The PDK used here is IHP SG13G2 with a modified .lib file: the timing, capacitance and power values were changed, while the .lef, .gds and wire RC files are unchanged. All results below are for the modified .lib, and differ from what the original PDK gives.

**config.mk**
```make
export PLATFORM = ihp-sg13g2
export DESIGN_NAME = seg7_scan
export DESIGN_NICKNAME = d
export VERILOG_FILES = /design/src/rtl/seg7_pkg.sv /design/src/rtl/hex_to_seg7.sv /design/src/rtl/seg7_scan.sv
export SDC_FILE = /design/constraint.sdc
export NUM_CORES = 1
export LEC_CHECK = 0
export BUFFER_PORTS_ARGS = -buffer_cell sg13g2_buf_2
export CORE_UTILIZATION = 30
export DETAILED_ROUTE_END_ITERATION = 12
export HOLD_SLACK_MARGIN = 0.05
export LIB_FILES = /design/modified/sg13g2_stdcell_typ_1p20V_25C.lib
export PLACE_DENSITY = 0.55
export SYNTH_ARGS = -nofsm -noshare
export SYNTH_HDL_FRONTEND = slang
export SYNTH_SLANG_ARGS = --single-unit
```
**constraint.sdc**
```tcl
create_clock -name clk -period 3.8 [get_ports clk]
set_input_delay 0 -clock clk [delete_from_list [all_inputs] [get_ports clk]]
set_output_delay 0 -clock clk [all_outputs]
set_load 0.03 [all_outputs]
```
**src/rtl/seg7_pkg.sv**
```systemverilog
// seg7_pkg: shared types and glyph table for the seg7_scan display driver.
// Segment order is gfedcba, logical active-high (bit0 = a).
package seg7_pkg;

  typedef logic [6:0] seg_t;

  localparam int SEG_A = 0;
  localparam int SEG_B = 1;
  localparam int SEG_C = 2;
  localparam int SEG_D = 3;
  localparam int SEG_E = 4;
  localparam int SEG_F = 5;
  localparam int SEG_G = 6;

  localparam seg_t SEG_BLANK = 7'h00;

  // Index 15 (F) first, index 0 (0) last.
  localparam logic [15:0][6:0] SEG7_LUT = {
    7'h71, 7'h79, 7'h5E, 7'h39,
    7'h7C, 7'h77, 7'h6F, 7'h7F,
    7'h07, 7'h7D, 7'h6D, 7'h66,
    7'h4F, 7'h5B, 7'h06, 7'h3F
  };

endpackage

```
**src/rtl/hex_to_seg7.sv**
```systemverilog
// hex_to_seg7: combinational nibble to 7-segment glyph decoder.
// Output is logical active-high; pin polarity is applied by the caller.
module hex_to_seg7
  import seg7_pkg::*;
(
  input  logic [3:0] i_nib,
  output seg_t       o_seg
);

  assign o_seg = SEG7_LUT[i_nib];

endmodule

```
**src/rtl/seg7_scan.sv**
```systemverilog
// seg7_scan: multiplexed 7-seg scanner with frame-boundary digit update.
// Optional leading-zero blanking when SEG7_SCAN_LZB_EN is defined.
module seg7_scan
  import seg7_pkg::*;
#(
  parameter int DIGITS         = 4,
  parameter int REFRESH_DIV    = 1000,
  parameter int SEG_ACTIVE_LOW = 1,
  parameter int AN_ACTIVE_LOW  = 1
) (
  input  logic                  clk,
  input  logic                  reset,
  input  logic [4*DIGITS-1:0]   digits_in,
  input  logic [DIGITS-1:0]     dp_in,
  input  logic                  load,
  output logic [DIGITS-1:0]     an,
  output seg_t                  seg,
  output logic                  dp,
  output logic                  frame_done
);

  localparam int PW = $clog2(REFRESH_DIV);
  localparam int IW = $clog2(DIGITS);

  localparam logic [PW-1:0] PRE_MAX = PW'(REFRESH_DIV - 1);
  localparam logic [IW-1:0] IDX_MAX = IW'(DIGITS - 1);

  // XOR masks: pin value of an "off" output under each polarity.
  localparam logic [DIGITS-1:0] AN_OFF =
    (AN_ACTIVE_LOW != 0) ? {DIGITS{1'b1}} : {DIGITS{1'b0}};
  localparam seg_t SEG_OFF =
    (SEG_ACTIVE_LOW != 0) ? 7'h7F : 7'h00;
  localparam logic DP_OFF = (SEG_ACTIVE_LOW != 0);

  logic [PW-1:0]       r_pre;
  logic [IW-1:0]       r_idx;
  logic [4*DIGITS-1:0] r_pend_dig;
  logic [DIGITS-1:0]   r_pend_dp;
  logic                r_pend;
  logic [4*DIGITS-1:0] r_disp_dig;
  logic [DIGITS-1:0]   r_disp_dp;

  logic                w_tick;
  logic                w_bound;
  logic [3:0]          w_nib;
  seg_t                w_seg;
  logic [DIGITS-1:0]   w_onehot;
  logic                w_blank;

  assign w_tick   = (r_pre == PRE_MAX);
  assign w_bound  = w_tick && (r_idx == IDX_MAX);
  assign w_nib    = r_disp_dig[4*r_idx +: 4];
  assign w_onehot = DIGITS'(1) << r_idx;

  hex_to_seg7 u_dec (
    .i_nib (w_nib),
    .o_seg (w_seg)
  );

`ifdef SEG7_SCAN_LZB_EN
  logic [DIGITS-1:0] w_keep;

  // Keep a slot lit if it or any more-significant digit is nonzero.
  always_comb begin : lzb
    logic v_nz;
    v_nz   = 1'b0;
    w_keep = '0;
    for (int i = DIGITS - 1; i >= 0; i--) begin
      v_nz      = v_nz | (r_disp_dig[4*i +: 4] != 4'h0);
      w_keep[i] = v_nz | (i == 0);
    end
  end

  assign w_blank = ~w_keep[r_idx];
`else
  assign w_blank = 1'b0;
`endif

  // Prescaler and digit index walk the anodes.
  always_ff @(posedge clk or posedge reset) begin
    if (reset) begin
      r_pre <= '0;
      r_idx <= '0;
    end else if (w_tick) begin
      r_pre <= '0;
      r_idx <= (r_idx == IDX_MAX) ? '0 : r_idx + IW'(1);
    end else begin
      r_pre <= r_pre + PW'(1);
    end
  end

  // Pending/display pair: display only changes on a frame boundary.
  always_ff @(posedge clk or posedge reset) begin
    if (reset) begin
      r_pend_dig <= '0;
      r_pend_dp  <= '0;
      r_pend     <= 1'b0;
      r_disp_dig <= '0;
      r_disp_dp  <= '0;
    end else begin
      if (load) begin
        r_pend_dig <= digits_in;
        r_pend_dp  <= dp_in;
      end
      if (w_bound) begin
        r_pend <= 1'b0;
        if (load) begin
          r_disp_dig <= digits_in;
          r_disp_dp  <= dp_in;
        end else if (r_pend) begin
          r_disp_dig <= r_pend_dig;
          r_disp_dp  <= r_pend_dp;
        end
      end else if (load) begin
        r_pend <= 1'b1;
      end
    end
  end

  // Pin registers: polarity applied here, anode and segments switch together.
  always_ff @(posedge clk or posedge reset) begin
    if (reset) begin
      an         <= AN_OFF;
      seg        <= SEG_OFF;
      dp         <= DP_OFF;
      frame_done <= 1'b0;
    end else begin
      an         <= (w_blank ? '0 : w_onehot) ^ AN_OFF;
      seg        <= (w_blank ? SEG_BLANK : w_seg) ^ SEG_OFF;
      dp         <= (~w_blank & r_disp_dp[r_idx]) ^ DP_OFF;
      frame_done <= w_bound;
    end
  end

endmodule

```
**ihp-sg13g2_excerpts/config.mk**
```make
# Some lines of ihp-sg13g2/config.mk
# A value set with ?= is a default, which the design's own settings replace.
export DONT_USE_CELLS += \
sg13g2_lgcp_1 \
sg13g2_sighold \
sg13g2_slgcp_1 \
sg13g2_dfrbp_2
export IO_PLACER_V ?= Metal2
export IO_PLACER_H ?= Metal3
export CORE_MARGIN ?= 17.5
export PLACE_DENSITY ?= 0.65
export MIN_ROUTING_LAYER    ?= Metal2
export MAX_ROUTING_LAYER    ?= Metal5
```
**ihp-sg13g2_excerpts/tech.lef**
```lef
# Some lines of ihp-sg13g2/lef/sg13g2_tech.lef
LAYER Metal2
  TYPE ROUTING ;
  DIRECTION VERTICAL ;
  PITCH 0.48 ;
  WIDTH 0.20 ;
END Metal2
LAYER Metal3
  TYPE ROUTING ;
  DIRECTION HORIZONTAL ;
  PITCH 0.42 ;
  WIDTH 0.20 ;
END Metal3
LAYER Metal4
  TYPE ROUTING ;
  DIRECTION VERTICAL ;
  PITCH 0.48 ;
  WIDTH 0.20 ;
END Metal4
LAYER Metal5
  TYPE ROUTING ;
  DIRECTION HORIZONTAL ;
  PITCH 0.42 ;
  WIDTH 0.20 ;
END Metal5
# Some lines of ihp-sg13g2/lef/sg13g2_stdcell.lef
SITE CoreSite
  CLASS CORE ;
  SIZE 0.48 BY 3.78 ;
END CoreSite
```
**ihp-sg13g2_excerpts/setRC.tcl**
```tcl
# Some lines of ihp-sg13g2/setRC.tcl
# kohm/um and pF/um, for estimates until the routed wires are extracted.
set_layer_rc -layer Metal2 -resistance 2.53519E-03 -capacitance 1.69121E-04
set_layer_rc -layer Metal3 -resistance 1.54329E-03 -capacitance 1.82832E-04
set_layer_rc -layer Metal4 -resistance 6.31424E-04 -capacitance 1.66454E-04
set_layer_rc -layer Metal5 -resistance 6.84051E-04 -capacitance 8.57431E-05
set_wire_rc -signal -resistance 2.07259E-03 -capacitance 1.73072E-04
set_wire_rc -clock -resistance 2.48603E-03 -capacitance 1.44812E-04
```
**ihp-sg13g2_excerpts/modified/cells.lib**
```liberty
/* modified .lib: these are not the original PDK's values */
/* An excerpt, not the whole library; the values are the modified ones that the flow read. It holds,
   for a selection of cell families, the type with the most total area after synthesis of run 1.
   Some cells of the worst setup path after synthesis of run 1 are included. Delay tables are given
   for some arcs of that path, cut to the rows and columns near its slews and loads. Of an arc's
   conditions, only those that set its delay on the path are kept. The other tables are samples, cut
   to their first index points. Everything else is left out. */
/* /design/modified/sg13g2_stdcell_typ_1p20V_25C.lib (modified) */
library (sg13g2_stdcell_typ_1p20V_25C) {
  delay_model : table_lookup;
  capacitive_load_unit (1,pf);
  leakage_power_unit : "1pW";
  time_unit : "1ns";
  voltage_unit : "1V";
  input_threshold_pct_fall : 50;
  input_threshold_pct_rise : 50;
  nom_voltage : 1.2;
  output_threshold_pct_fall : 50;
  output_threshold_pct_rise : 50;
  slew_lower_threshold_pct_fall : 20;
  slew_lower_threshold_pct_rise : 20;
  slew_upper_threshold_pct_fall : 80;
  slew_upper_threshold_pct_rise : 80;
  power_lut_template (POWER_7x7ds1) {
    variable_1 : input_transition_time;
    variable_2 : total_output_net_capacitance;
  }
  lu_table_template (TIMING_DELAY_7x7ds1) {
    variable_1 : input_net_transition;
    variable_2 : total_output_net_capacitance;
  }
  power_lut_template (passive_POWER_7x1ds1) {
    variable_1 : input_transition_time;
  }
  cell (sg13g2_a221oi_1) {
    area : 14.5152;
    cell_leakage_power : 227.313;
    pin (Y) {
      direction : "output";
      function : "!((A1*A2)+(B1*B2)+C1)";
      timing () {
        related_pin : "A1";
        timing_sense : negative_unate;
        timing_type : combinational;
        cell_rise (TIMING_DELAY_7x7ds1) {
          index_1 ("0.0186, 0.0966");
          index_2 ("0.001, 0.0234");
          values ( \
            "0.0897036, 0.258174", \
            "0.113515, 0.283752" \
          );
        }
      }
    }
    pin (A1) {
      direction : "input";
      capacitance : 0.00317421;
    }
    pin (A2) {
      direction : "input";
      capacitance : 0.00321264;
    }
    pin (B1) {
      direction : "input";
      capacitance : 0.00312925;
    }
    pin (B2) {
      direction : "input";
      capacitance : 0.00323203;
    }
    pin (C1) {
      direction : "input";
      capacitance : 0.00305581;
    }
  }
  cell (sg13g2_and2_1) {
    area : 9.072;
    cell_leakage_power : 232.561;
    pin (X) {
      direction : "output";
      function : "(A*B)";
      timing () {
        related_pin : "A";
        timing_sense : positive_unate;
        timing_type : combinational;
        cell_rise (TIMING_DELAY_7x7ds1) {
          index_1 ("0.0186, 0.0966");
          index_2 ("0.001, 0.0234");
          values ( \
            "0.0483972, 0.0986099", \
            "0.0718957, 0.122819" \
          );
        }
      }
    }
    pin (A) {
      direction : "input";
      capacitance : 0.00343246;
    }
    pin (B) {
      direction : "input";
      capacitance : 0.00342376;
    }
  }
  cell (sg13g2_buf_4) {
    area : 14.5152;
    cell_leakage_power : 306.992;
    pin (X) {
      direction : "output";
      function : "A";
      timing () {
        related_pin : "A";
        timing_sense : positive_unate;
        timing_type : combinational;
        cell_fall (TIMING_DELAY_7x7ds1) {
          index_1 ("0.0966, 0.174");
          index_2 ("0.001, 0.0936, 0.156");
          values ( \
            "0.0579102, 0.0957319, 0.116362", \
            "0.0722245, 0.111256, 0.131868" \
          );
        }
      }
    }
    pin (A) {
      direction : "input";
      capacitance : 0.00377619;
    }
  }
  cell (sg13g2_dfrbpq_1) {
    area : 48.9888;
    cell_leakage_power : 612.619;
    pin (Q) {
      direction : "output";
      function : "IQ";
      timing () {
        related_pin : "CLK";
        timing_sense : non_unate;
        timing_type : rising_edge;
        cell_rise (TIMING_DELAY_7x7ds1) {
          index_1 ("0.0186, 0.0966");
          index_2 ("0.001, 0.0234");
          values ( \
            "0.12505, 0.177245", \
            "0.155106, 0.207762" \
          );
        }
      }
    }
    pin (CLK) {
      direction : "input";
      capacitance : 0.00398834;
      internal_power () {
        rise_power (passive_POWER_7x1ds1) {
          index_1 ("0.0186, 0.0966");
          values ( \
            "0.0109363, 0.0105539" \
          );
        }
      }
    }
    pin (D) {
      direction : "input";
      capacitance : 0.00204425;
    }
    pin (RESET_B) {
      direction : "input";
      capacitance : 0.00732479;
    }
    ff (IQ,IQN) {
      clear : "RESET_B'";
      clocked_on : "CLK";
      next_state : "D";
    }
  }
  cell (sg13g2_inv_1) {
    area : 5.4432;
    cell_leakage_power : 53.5527;
    pin (Y) {
      direction : "output";
      function : "!(A)";
      timing () {
        related_pin : "A";
        timing_sense : negative_unate;
        timing_type : combinational;
        cell_rise (TIMING_DELAY_7x7ds1) {
          index_1 ("0.0186, 0.0966, 0.174");
          index_2 ("0.001, 0.0234");
          values ( \
            "0.0178913, 0.0738603", \
            "0.0346551, 0.11082", \
            "0.0430296, 0.140096" \
          );
        }
      }
    }
    pin (A) {
      direction : "input";
      capacitance : 0.00286745;
    }
  }
  cell (sg13g2_mux2_1) {
    area : 18.144;
    cell_leakage_power : 241.412;
    pin (X) {
      direction : "output";
      function : "(!S*A0)+(S*A1)";
      timing () {
        related_pin : "S";
        timing_sense : negative_unate;
        timing_type : combinational;
        when : "(A0 * !A1)";
        cell_rise (TIMING_DELAY_7x7ds1) {
          index_1 ("0.0186, 0.0966");
          index_2 ("0.001, 0.0234, 0.039");
          values ( \
            "0.114406, 0.182956, 0.226202", \
            "0.147374, 0.216027, 0.259287" \
          );
        }
      }
      internal_power () {
        related_pin : "S";
        rise_power (POWER_7x7ds1) {
          index_1 ("0.0186, 0.0966, 0.174");
          index_2 ("0.001, 0.0234, 0.039");
          values ( \
            "0.0132521, 0.0138078, 0.0138479", \
            "0.0131187, 0.0136462, 0.0137315", \
            "0.0130732, 0.0134973, 0.0135872" \
          );
        }
      }
    }
    pin (A0) {
      direction : "input";
      capacitance : 0.0030308;
    }
    pin (A1) {
      direction : "input";
      capacitance : 0.00314422;
    }
    pin (S) {
      direction : "input";
      capacitance : 0.00550484;
    }
  }
  cell (sg13g2_nand2_1) {
    area : 7.2576;
    cell_leakage_power : 91.8075;
    pin (Y) {
      direction : "output";
      function : "!(A*B)";
    }
    pin (A) {
      direction : "input";
      capacitance : 0.00277049;
    }
    pin (B) {
      direction : "input";
      capacitance : 0.002859;
    }
  }
  cell (sg13g2_nand4_1) {
    area : 10.8864;
    pin (Y) {
      direction : "output";
      function : "!(A*B*C*D)";
      timing () {
        related_pin : "D";
        timing_sense : negative_unate;
        timing_type : combinational;
        cell_fall (TIMING_DELAY_7x7ds1) {
          index_1 ("0.0186, 0.0966");
          index_2 ("0.001, 0.0234");
          values ( \
            "0.0763198, 0.240019", \
            "0.10009, 0.266786" \
          );
        }
      }
    }
    pin (A) {
      direction : "input";
      capacitance : 0.00275619;
    }
    pin (B) {
      direction : "input";
      capacitance : 0.00288993;
    }
    pin (C) {
      direction : "input";
      capacitance : 0.00290791;
    }
    pin (D) {
      direction : "input";
      capacitance : 0.00287937;
    }
  }
  cell (sg13g2_nor2_1) {
    area : 7.2576;
    cell_leakage_power : 124.385;
    pin (Y) {
      direction : "output";
      function : "!(A+B)";
      internal_power () {
        related_pin : "B";
        rise_power (POWER_7x7ds1) {
          index_1 ("0.0186, 0.0966");
          index_2 ("0.001, 0.0234");
          values ( \
            "0.0025335, 0.00300736", \
            "0.00243888, 0.00272008" \
          );
        }
      }
    }
    pin (A) {
      direction : "input";
      capacitance : 0.00395288;
    }
    pin (B) {
      direction : "input";
      capacitance : 0.00379478;
    }
  }
  cell (sg13g2_nor4_2) {
    area : 21.7728;
    pin (Y) {
      direction : "output";
      function : "!(A+B+C+D)";
      timing () {
        related_pin : "C";
        timing_sense : negative_unate;
        timing_type : combinational;
        cell_rise (TIMING_DELAY_7x7ds1) {
          index_1 ("0.0966, 0.174, 0.3294");
          index_2 ("0.001, 0.0468");
          values ( \
            "0.092132, 0.314103", \
            "0.104864, 0.333534", \
            "0.123126, 0.372905" \
          );
        }
      }
    }
    pin (A) {
      direction : "input";
      capacitance : 0.00748654;
    }
    pin (B) {
      direction : "input";
      capacitance : 0.00743231;
    }
    pin (C) {
      direction : "input";
      capacitance : 0.00737368;
    }
    pin (D) {
      direction : "input";
      capacitance : 0.00719416;
    }
  }
  cell (sg13g2_o21ai_1) {
    area : 9.072;
    cell_leakage_power : 132.972;
    pin (Y) {
      direction : "output";
      function : "!((A1+A2)*B1)";
      timing () {
        related_pin : "A1";
        timing_sense : negative_unate;
        timing_type : combinational;
        cell_rise (TIMING_DELAY_7x7ds1) {
          index_1 ("0.0186, 0.0966");
          index_2 ("0.001, 0.0234, 0.039");
          values ( \
            "0.0407733, 0.136412, 0.2019", \
            "0.0581625, 0.15618, 0.22184" \
          );
        }
      }
    }
    pin (A1) {
      direction : "input";
      capacitance : 0.0047876;
    }
    pin (A2) {
      direction : "input";
      capacitance : 0.00474365;
    }
    pin (B1) {
      direction : "input";
      capacitance : 0.00455767;
    }
  }
  cell (sg13g2_xor2_1) {
    area : 14.5152;
    cell_leakage_power : 199.602;
    pin (X) {
      direction : "output";
      function : "(A^B)";
      timing () {
        related_pin : "A";
        timing_sense : non_unate;
        timing_type : combinational;
        cell_rise (TIMING_DELAY_7x7ds1) {
          index_1 ("0.0186, 0.0966");
          index_2 ("0.001, 0.0234, 0.039");
          values ( \
            "0.0340612, 0.110587, 0.162999", \
            "0.050657, 0.129785, 0.182368" \
          );
        }
      }
    }
    pin (A) {
      direction : "input";
      capacitance : 0.00804338;
    }
    pin (B) {
      direction : "input";
      capacitance : 0.00718985;
    }
  }
}
```
# results with the modified .lib
; Yosys cells after proc, flatten, opt, wreduce, memory -nomap -nowiden
; Memories as Yosys holds them, arrays and structs flattened.
; Cells that the tools add are included.
[totals]
mem_count = 1
regBits = 66
romBits = 112
in_bits = 23
wordCells = 38
[memory_table]
columns = name, words, width, read_ports, rd_clocked_by_memory_dff, wr, line
row1 = (no name shown), 16, 7, 1, 0, 0, hex_to_seg7.sv:10  ; assign o_seg = SEG7_LUT[i_nib];
[op_classes]
bitwise = 3
muxes = 11
n_shift = 2
order_cmp = 2
eq_ne = 2
n_reduce_logical = 4
n_addsub = 2
[op_table]
columns = op, count
row1 = 16-bit two-way mux, 2
row2 = 16-bit by 5-bit variable part select with 4-bit output, 1
row3 = 10-bit by 1-bit adder with 10-bit output (second input constant), 1
row4 = 10-bit == test (second input constant), 1
row5 = 10-bit two-way mux, 1
row6 = 4-bit two-way mux, 2
row7 = 7-bit two-way mux, 1
row8 = 7-bit inverter, 1
row9 = 4-bit by 5-bit less-than comparator with 1-bit output (second input constant), 1
row10 = 4-bit inverter, 1
row11 = 2-bit nonzero test, 2
row12 = 1-bit by 2-bit left shift with 4-bit output (first input constant), 1
row13 = 2-bit by 3-bit less-than comparator with 1-bit output (second input constant), 1
row14 = 1-bit two-way mux, 3
row15 = 2-bit by 1-bit adder with 2-bit output (second input constant), 1
row16 = 1-bit binary-select mux with 2-bit select, 1
row17 = 2-bit == test (second input constant), 1
row18 = 2-bit two-way mux, 1
row19 = 2-bit AND reduction, 1
row20 = 1-bit logical AND, 1
row21 = 1-bit inverter, 1

; Depth between registers and ports, before layout
; Gate-level depths: netlist of run 1.
[logic_depth]
depth_word = 4
depth_mapped = 6

; Cells and area by module
; A second synthesis of run 1 with hierarchy kept.
[hier_totals]
cells_unflattened = 218
hier_area_um2 = 5236.2
[modules_own_cells]
columns = mod, cells_each, area_each_um2, instances, seq_area_each_um2
row1 = seg7_scan, 184, 4835.4, 1, 3233.3
row2 = hex_to_seg7, 34, 400.8, 1, 0.0

; Worst setup path after synthesis of run 1
; No wires, ideal clock.
[synth_timing]
kind = register to register
start = reg r_pre[0]
end = reg r_disp_dig[0]
path_buffers = 1
required_time_ps = 3705
path_stages_with_launch = 6
period_less_slack_ps = 879
slack_ps = 2921
setup_time_ps = 95
t_arrival_ps = 785
cell_sequence = dfrbpq_1 nand3_1 nor4_2 nand4_1 buf_4 mux2_1
[synth_between]
elab_chain_cells = 3
[synth_rtl]
columns = item, line
row1 = start: declaration, seg7_scan.sv:35  ; logic [PW-1:0] r_pre;
row2 = start signal: assignment, seg7_scan.sv:88  ; r_pre <= r_pre + PW'(1);
row3 = 10-bit == test, seg7_scan.sv:50  ; assign w_tick = (r_pre == PRE_MAX);
row4 = 1-bit logical AND, seg7_scan.sv:51  ; assign w_bound = w_tick && (r_idx == IDX_MAX);
row5 = 2-bit AND reduction (no source line), -
row6 = end signal: assignment, seg7_scan.sv:108  ; r_disp_dig <= digits_in;
row7 = end signal: assignment, seg7_scan.sv:111  ; r_disp_dig <= r_pend_dig;
row8 = end: declaration, seg7_scan.sv:40  ; logic [4*DIGITS-1:0] r_disp_dig;
; Every way passes these cells.
; A chain may end at the register's enable or synchronous reset.

; Worst setup path after layout of run 1
[layout_timing]
start = reg r_pre[0]
end = reg r_disp_dig[12]
; The elaborated chain is that of the path after synthesis.

; Use of the excerpt's cells after synthesis of run 1
[synth_cells_by_type]
columns = lib_cell, count, area_um2
row1 = dfrbpq_1, 66, 3233.3
row2 = mux2_1, 40, 725.8
row3 = nor2_1, 17, 123.4
row4 = xor2_1, 7, 101.6
row5 = inv_1, 17, 92.5
row6 = and2_1, 6, 54.4
row7 = nand2_1, 7, 50.8
row8 = a221oi_1, 3, 43.5
row9 = buf_4, 3, 43.5
row10 = nand4_1, 4, 43.5
row11 = nor4_2, 2, 43.5
row12 = o21ai_1, 1, 9.1
row13 = types not in the excerpt (12), 37, 520.7
row14 = all cells, 210, 5085.7

; Slew, load and delay along the worst setup path after synthesis of run 1
; No wires, ideal clock.
[synth_path_start]
kind = register to register
launch_clk_at_ns = 0.0000
[synth_arcs]
columns = lib_cell, pins, edge_in_out, input_transition_ns, fanout, load_cap_pF, cell_delay_ns
row1 = dfrbpq_1, CLK->Q, rise->rise, 0.0000, 5, 0.0201, 0.1622
row2 = nand3_1, A->Y, rise->fall, 0.0723, 3, 0.0187, 0.1614
row3 = nor4_2, C->Y, fall->rise, 0.1632, 1, 0.0030, 0.1130
row4 = nand4_1, D->Y, rise->fall, 0.0819, 2, 0.0072, 0.1418
row5 = buf_4, A->X, fall->fall, 0.1100, 10, 0.0545, 0.0824
row6 = mux2_1, S->X, fall->rise, 0.0333, 1, 0.0020, 0.1238
[synth_capture]
t_arrival_ns = 0.7846
required_time_ns = 3.7053
slack_ns = 2.9207

# results with the modified .lib
==> run metrics, run 1 <==
Yosys warnings=1; fraction of layout cells with a size suffix above 1=0.2194; crit path time final=1.436 ns; switching share of power=0.1457; R2R depth=6; gr ovfl total=0; setup violators final=0; Post-CTS Setup Bufs=0; CP Data Arrival Time=1.52 ns; Hold Crit Class=input pin to asynchronous set/reset pin; number of global-route vias before repair=1,955; final std cells w/o fill=310; Routed Metal2 length=4.157 mm; status=finished, violations left; Worst Setup Start Kind=flip-flop; Hold Vio Cnt, Final=0; Tcrit/Tclk final=0.3779; reg2reg start=r_pre[0]; busiest grt layer=Metal2; Top Ports=36; Die X=165.2 um; Leak Pwr=600.5 nW; clock share of power=0.447; placed insts=255; Initial DRC Count=60; Die Ht=165.2 um; Clock Tree Root=buf_4; Setup crit end kind=flip-flop; worst slew pin tran=0.4851 ns; Yosys reg bits=66; global-route Metal3 utilization=0.06497; combinational share of power=0.040; kind of critical path=flip-flop to flip-flop; clk buf depth=2; pins over their slew limit=0; sequential area share after synthesis=0.6358; DR WL Metal3=3.437 mm; Final #Nets=321; CTS tree=built; Initial Utilization=0.3053; DRC=0; WL/cell=24.54 um; grt Metal2 use=0.1047; CTS H-Tree Depth=4; Fin Hold WS=0.1239 ns; worst path required time=3.88 ns; Vias=1,751; Synth cell types=24; vias per cell=5.648; initial antenna violation count=0; post-synth top area share=0.6358; first-pass GRT wire length=12.08 mm; Core Region=16,660 um2; post-synth net total=233; ys flop type=dfrbpq_1; final core utilization=0.3857; TritonRoute pass-1 iters=4; Syn Inst Count=210; synth top area cells=dfrbpq_1 (64%), mux2_1 (14%), mux4_1 (3.7%); final WL=7.607 mm; Max Cap Violations=0; failing checks=fanout limit; RSZ-0062 raised after global routing=false; Metal4 wire len=13 um; tap cells=0; setup TNS=0 ns; switching pwr=0.2667 mW; flop-to-flop setup slack=2.36 ns; Metal4 Use GR=0; Syn Std Cell Area=5086 um2; Mean Syn Cell Area=24.22 um2; number of buffers created by CTS=17; # port buffers=35; Detail Route Antenna Nets=0; reg-to-reg endpoint=r_disp_dig[12]; maximum vdd ir drop=3.356 mV; most common cell in the netlist=dfrbpq_1; Antenna Diode Count=0; Die Footprint=27,290 um2; max-fanout violation count=1; Design Area, Final=6425 um2; largest net degree at the start of global routing=17; Clock Skew=0.003069 ns; Worst slew margin=0.8065; area grow syn2layout=26.33%; fill count=1,018; GPL Wtd Cong=0.4578; synth cell count leaders=dfrbpq_1 (66), mux2_1 (40), inv_1 (17), nor2_1 (17); Pwr Density=285.0 nW/um2; clk sink count=66; Total GRT Usage=0.04136; largest area contributor in the netlist=dfrbpq_1; part of the power in registers=0.513; fmax=696.4 MHz; Pint=1.564 mW; Core Rows=34; clock-pin slew on the worst setup and hold paths=0.02 ns; placed wire-length estimate=5.567 mm; clock latency on the worst-skew pair=0.18 ns; CP max FO=8; Area after DPL=5438 um2
-- cells in the final DEF, fill, tap and decap left out, types with 2 or more instances in the layout --
master	synthesis	layout
and2_1	6	6
nand2_1	7	7
buf_4	3	15
a21oi_1	2	2
buf_1	5	19
buf_8	1	16
nor3_1	5	5
a221oi_1	3	3
mux4_1	5	5
xor2_1	7	7
inv_1	17	17
nand4_1	4	4
dlygate4sd3_1	0	24
nor2_1	17	17
dfrbpq_1	66	66
nor2b_1	4	4
mux2_1	40	40
xnor2_1	5	5
nand2b_1	4	4
buf_2	0	35
nand3_1	3	3
nor4_2	2	2
-- cells by family after synthesis --
logic type      Yosys count  share of synthesized area
compound gates            7                    0.01605
xor+xnor                 12                    0.03425
buf+inv                  26                    0.03853
flops                    66                     0.6358
mux                      45                     0.1802
simple gates             54                    0.09526
-- per-layer routing --
| layer | vias to the layer above | share of wire |
|---|---|---|
| Metal1 | 967 | - |
| Metal2 | 780 | 0.55 |
| Metal3 | 4 | 0.45 |
| Metal5 | - | 0 |
| Metal4 | 0 | 0.0017 |
-- worst max-delay path, stage by stage (launching register included) --
cell	delay, ns
dfrbpq_1	0.17
nand3_1	0.18
nor4_2	0.12
nand4_1	0.44
buf_1	0.15
buf_1	0.12
mux2_1	0.16
-- layout make-up --
type,instances,area (um2),area share
sequential,66,3233,0.5032
multi-input combinational,118,1657,0.2578
timing repair buffer,78,847.3,0.1319
clock buffer,31,595.1,0.09263
inverter,17,92.53,0.01440
-- stage by stage --
step           worst slack (ns)  power [mW]
2_1_floorplan             2.254      0.9784
3_3_place_gp              2.373      0.9969
3_5_place_dp              2.323      0.9968
4_1_cts                   2.322       1.844
5_1_grt                   2.222       1.877
6_report                  2.364       1.831
-- power by group through the flow --
stage,sequential [mW],combinational [mW],clock [mW]
final,0.939,0.0740,0.818
after global routing,0.939,0.0801,0.858
after CTS,0.938,0.0754,0.830
after detailed placement,0.943,0.0536,0
after global placement,0.943,0.0541,0
after floorplan,0.945,0.0337,0
-- registers in the layout, summed over array words and instances, names as in the netlist --
register    flops
r_disp_dig     16
r_pend_dig     16
r_pre          10
seg             7
an              4
r_disp_dp       4
r_pend_dp       4
r_idx           2
dp              1
frame_done      1
r_pend          1
-- what timing repair did --
item	4_1_cts	5_1_grt
hold buffers	24	0
setup endpoints to repair	0	0
resized for setup	0	0
endpoints found under the hold margin	21	0
-- worst max-delay path by stage --
stage	from	to	slack [ns]
after detailed placement	r_pre[0]	r_disp_dig[6]	2.32
after floorplan	reset	an[0]	2.25
after CTS	r_pre[0]	r_disp_dig[12]	2.32
after global routing	r_pre[0]	r_disp_dig[10]	2.22
final	r_pre[0]	r_disp_dig[12]	2.36
after global placement	r_pre[0]	r_disp_dig[4]	2.37
(Power assumes the default switching activity.)
==> run 2: changes to the inputs <==
--- a/config.mk
+++ b/config.mk
@@ -5,12 +5,13 @@
 export SDC_FILE = /design/constraint.sdc
 export NUM_CORES = 1
 export LEC_CHECK = 0
+export ABC_AREA = 1
 export BUFFER_PORTS_ARGS = -buffer_cell sg13g2_buf_2
 export CORE_UTILIZATION = 30
 export DETAILED_ROUTE_END_ITERATION = 12
 export HOLD_SLACK_MARGIN = 0.05
 export LIB_FILES = /design/modified/sg13g2_stdcell_typ_1p20V_25C.lib
-export PLACE_DENSITY = 0.55
+export PLACE_DENSITY = 0.56
 export SYNTH_ARGS = -nofsm -noshare
 export SYNTH_HDL_FRONTEND = slang
 export SYNTH_SLANG_ARGS = --single-unit
==> constraint.sdc (replaced) <==
create_clock -name clk -period 1.3 [get_ports clk]
set_input_delay 0 -clock clk [delete_from_list [all_inputs] [get_ports clk]]
set_output_delay 0 -clock clk [all_outputs]
set_load 0.03 [all_outputs]
# results with the modified .lib
==> run 2 against run 1 <==
Net effect: global-route usage rose by 0.26 points; largest cell class unchanged; final area rose by 2.4%; clock skew barely moved; utilization rose by 0.35 points; worst setup slack got worse by 2.1 ns; fmax rose by 42%; sequential share of layout area fell by 1.2 points; critical endpoint is now seg[3]; register-to-register slack got worse by 2.1 ns; area after synthesis rose by 2.5%; the run still ends with fanout limit unresolved.
==> run metrics, run 2 <==
status=finished, violations left; Area after DPL=5625 um2; CTS tree=built; synth top area cells=dfrbpq_1 (62%), mux2_1 (7.0%), o21ai_1 (6.4%); commonest non-fill, non-tap cell in the layout=dfrbpq_1; Final #Nets=395; initial antenna violation count=0; ys flop type=dfrbpq_1; WL/cell=21.13 um; worst slew pin tran=0.2369 ns; GPL Wtd Cong=0.4652; RSZ-0062 raised after global routing=false; Antenna Diode Count=0; CTS H-Tree Depth=4; TritonRoute pass-1 iters=4; Hold Vio Cnt, Final=0; busiest grt layer=Metal2; Synth cell types=25; combinational share of power=0.064; Mean Syn Cell Area=18.54 um2; reg-to-reg endpoint=seg[3]; Worst Setup Start Kind=flip-flop; maximum vdd ir drop=6.074 mV; fill count=1,057; Max Cap Violations=0; Hold Crit Class=input pin to flip-flop; placed wire-length estimate=6.017 mm; number of global-route vias before repair=2,277; pins over their slew limit=0; clock share of power=0.431; Top Ports=36; clock latency on the worst-skew pair=0.18 ns; Vias=2,052; Hold Crit Depth=3; Pint=4.679 mW; Initial DRC Count=95; Syn Std Cell Area=5211 um2; grt Metal2 use=0.1096; global-route Metal3 utilization=0.07077; Total GRT Usage=0.04399; Core Region=16,900 um2; reg2reg start=r_idx[0]; area grow syn2layout=26.25%; Yosys reg bits=66; DRC=0; R2R depth=9; Hold EP=r_pend_dp[1]; sequential area share after synthesis=0.6205; number of buffers created by CTS=17; Clock Tree Root=buf_4; most common cell in the netlist=dfrbpq_1; # port buffers=35; Routed Metal2 length=4.348 mm; final WL=8.112 mm; Pwr Density=847.4 nW/um2; Yosys warnings=1; max-fanout violation count=1; failing checks=fanout limit; largest area contributor in the netlist=dfrbpq_1; synth cell count leaders=dfrbpq_1 (66), inv_1 (46), o21ai_1 (37); CP max FO=7; Post-CTS Setup Bufs=0; clk sink count=66; clock-pin slew on the worst setup and hold paths=0.02 ns; Metal4 Use GR=0; Setup crit end kind=flip-flop; Min-Delay Startpoint=dp_in[1]; setup TNS=0 ns; Die X=166.8 um; Detail Route Antenna Nets=0; crit path max-delay cell type=dfrbpq_1; Tcrit/Tclk final=0.7782; max incr delay on CP=0.23 ns; Initial Utilization=0.3083; Design Area, Final=6579 um2; Worst slew margin=0.9055; Clock Skew=0.003401 ns; CP Data Arrival Time=1.10 ns; first-pass GRT wire length=13.64 mm; kind of critical path=flip-flop to flip-flop; Die Footprint=27,820 um2; commonest cells after routing, fill and taps aside=dfrbpq_1 (66), inv_1 (45), o21ai_1 (37); post-synth top area share=0.6205; Leak Pwr=603.6 nW; switching share of power=0.1606; clk buf depth=2; post-synth net total=304; tap cells=0; DR WL Metal3=3.715 mm; largest net degree at the start of global routing=17; Final Total Pwr=5.575 mW; registers with the most flip-flops=r_disp_dig (16), r_pend_dig (16), r_pre (10); Core Rows=34; fmax=988.4 MHz; post_cts resized=0; vias per cell=5.344; crit path time final=1.012 ns; Metal4 wire len=48 um; crit-path cells=nor2_2 -> nand2_1 -> o21ai_1 -> nor3_2 -> inv_4 -> o21ai_1 -> nand2_2 -> nor2_1 -> nor2_1; part of the power in registers=0.505; switching pwr=0.8952 mW; Die Ht=166.8 um; Syn Inst Count=281; worst path required time=1.39 ns; fraction of layout cells with a size suffix above 1=0.2422; gr ovfl total=0; Fin Hold WS=0.1948 ns; setup violators final=0; flop-to-flop setup slack=0.29 ns
run 2: changes by cell type after synthesis, sizes merged, moves of 5 or more:
cell   change
inv       +36
mux2      -20
nor3       +5
nor2      +17
xor2       -5
nand2     +31
mux4       -5
o21ai     +36
run 2: cell families (layout without fill, tap and decap cells):
| group | count (synthesis) | after routing | share of synthesized area |
|---|---|---|---|
| multiplexers | 20 | 20 | 0.06964 |
| flip-flops | 66 | 66 | 0.6205 |
| AND/OR/NAND/NOR | 88 | 88 | 0.1442 |
| XOR/XNOR | 6 | 6 | 0.01671 |
| buffers and inverters | 60 | 163 | 0.07591 |
| AO/OA/AOI/OAI | 41 | 41 | 0.07311 |
run 2: metrics by stage:
| step | setup WS, ns | utilization | instances |
|---|---|---|---|
| after detailed placement | 0.2878 | 0.3328 | 331 |
| final | 0.2883 | 0.3892 | 384 |
| after global placement | 0.3046 | 0.3328 | 331 |
| after global routing | 0.2042 | 0.3892 | 384 |
| after floorplan | 0.4333 | - | 281 |
| after CTS | 0.2817 | 0.3892 | 384 |
run 2: worst max path at each step:
| stage | start | endpoint | slack (ns) | depth (start not counted) |
|---|---|---|---|---|
| final | r_idx[0] | seg[3] | 0.29 | 9 |
| after global placement | r_idx[0] | r_disp_dig[2] | 0.30 | 7 |
| after CTS | r_idx[0] | r_disp_dp[3] | 0.28 | 7 |
| after detailed placement | r_idx[0] | r_disp_dp[3] | 0.29 | 7 |
| after floorplan | r_idx[0] | seg[3] | 0.43 | 9 |
| after global routing | r_idx[0] | r_disp_dp[3] | 0.20 | 7 |
run 2: worst max-delay path, delay by kind of cell (launching register included):
family,cells,cell delay [ns]
simple gates,6,0.50
buf+inv,1,0.08
flops,1,0.23
compound gates,2,0.10
run 2: what timing repair did:
action,in CTS,in global routing
endpoints found under the setup margin,0,0
endpoints found under the hold margin,23,0
hold buffers,22,0
run 2: final cells by class:
cell class	count	area [um2]	area share
multi-input cells	155	1582	0.2405
flip-flops and latches	66	3233	0.4915
inverters	53	332.0	0.05047
clock buffers	31	595.1	0.09046
repair buffers	79	836.4	0.1271
run 2: power by group through the flow:
stage          Clock [mW]  Sequential (mW)  Combinational, mW
3_5_place_dp            0             2.83              0.309
5_1_grt              2.54             2.82              0.392
2_1_floorplan           0             2.82              0.216
3_3_place_gp            0             2.83              0.308
4_1_cts              2.44             2.82              0.363
6_report             2.40             2.82              0.356
run 2: per-layer routing:
layer   up-vias  part of all wire
Metal1     1136                 -
Metal2      896              0.54
Metal3       20              0.46
Metal4        0            0.0059
Metal5        -                 0
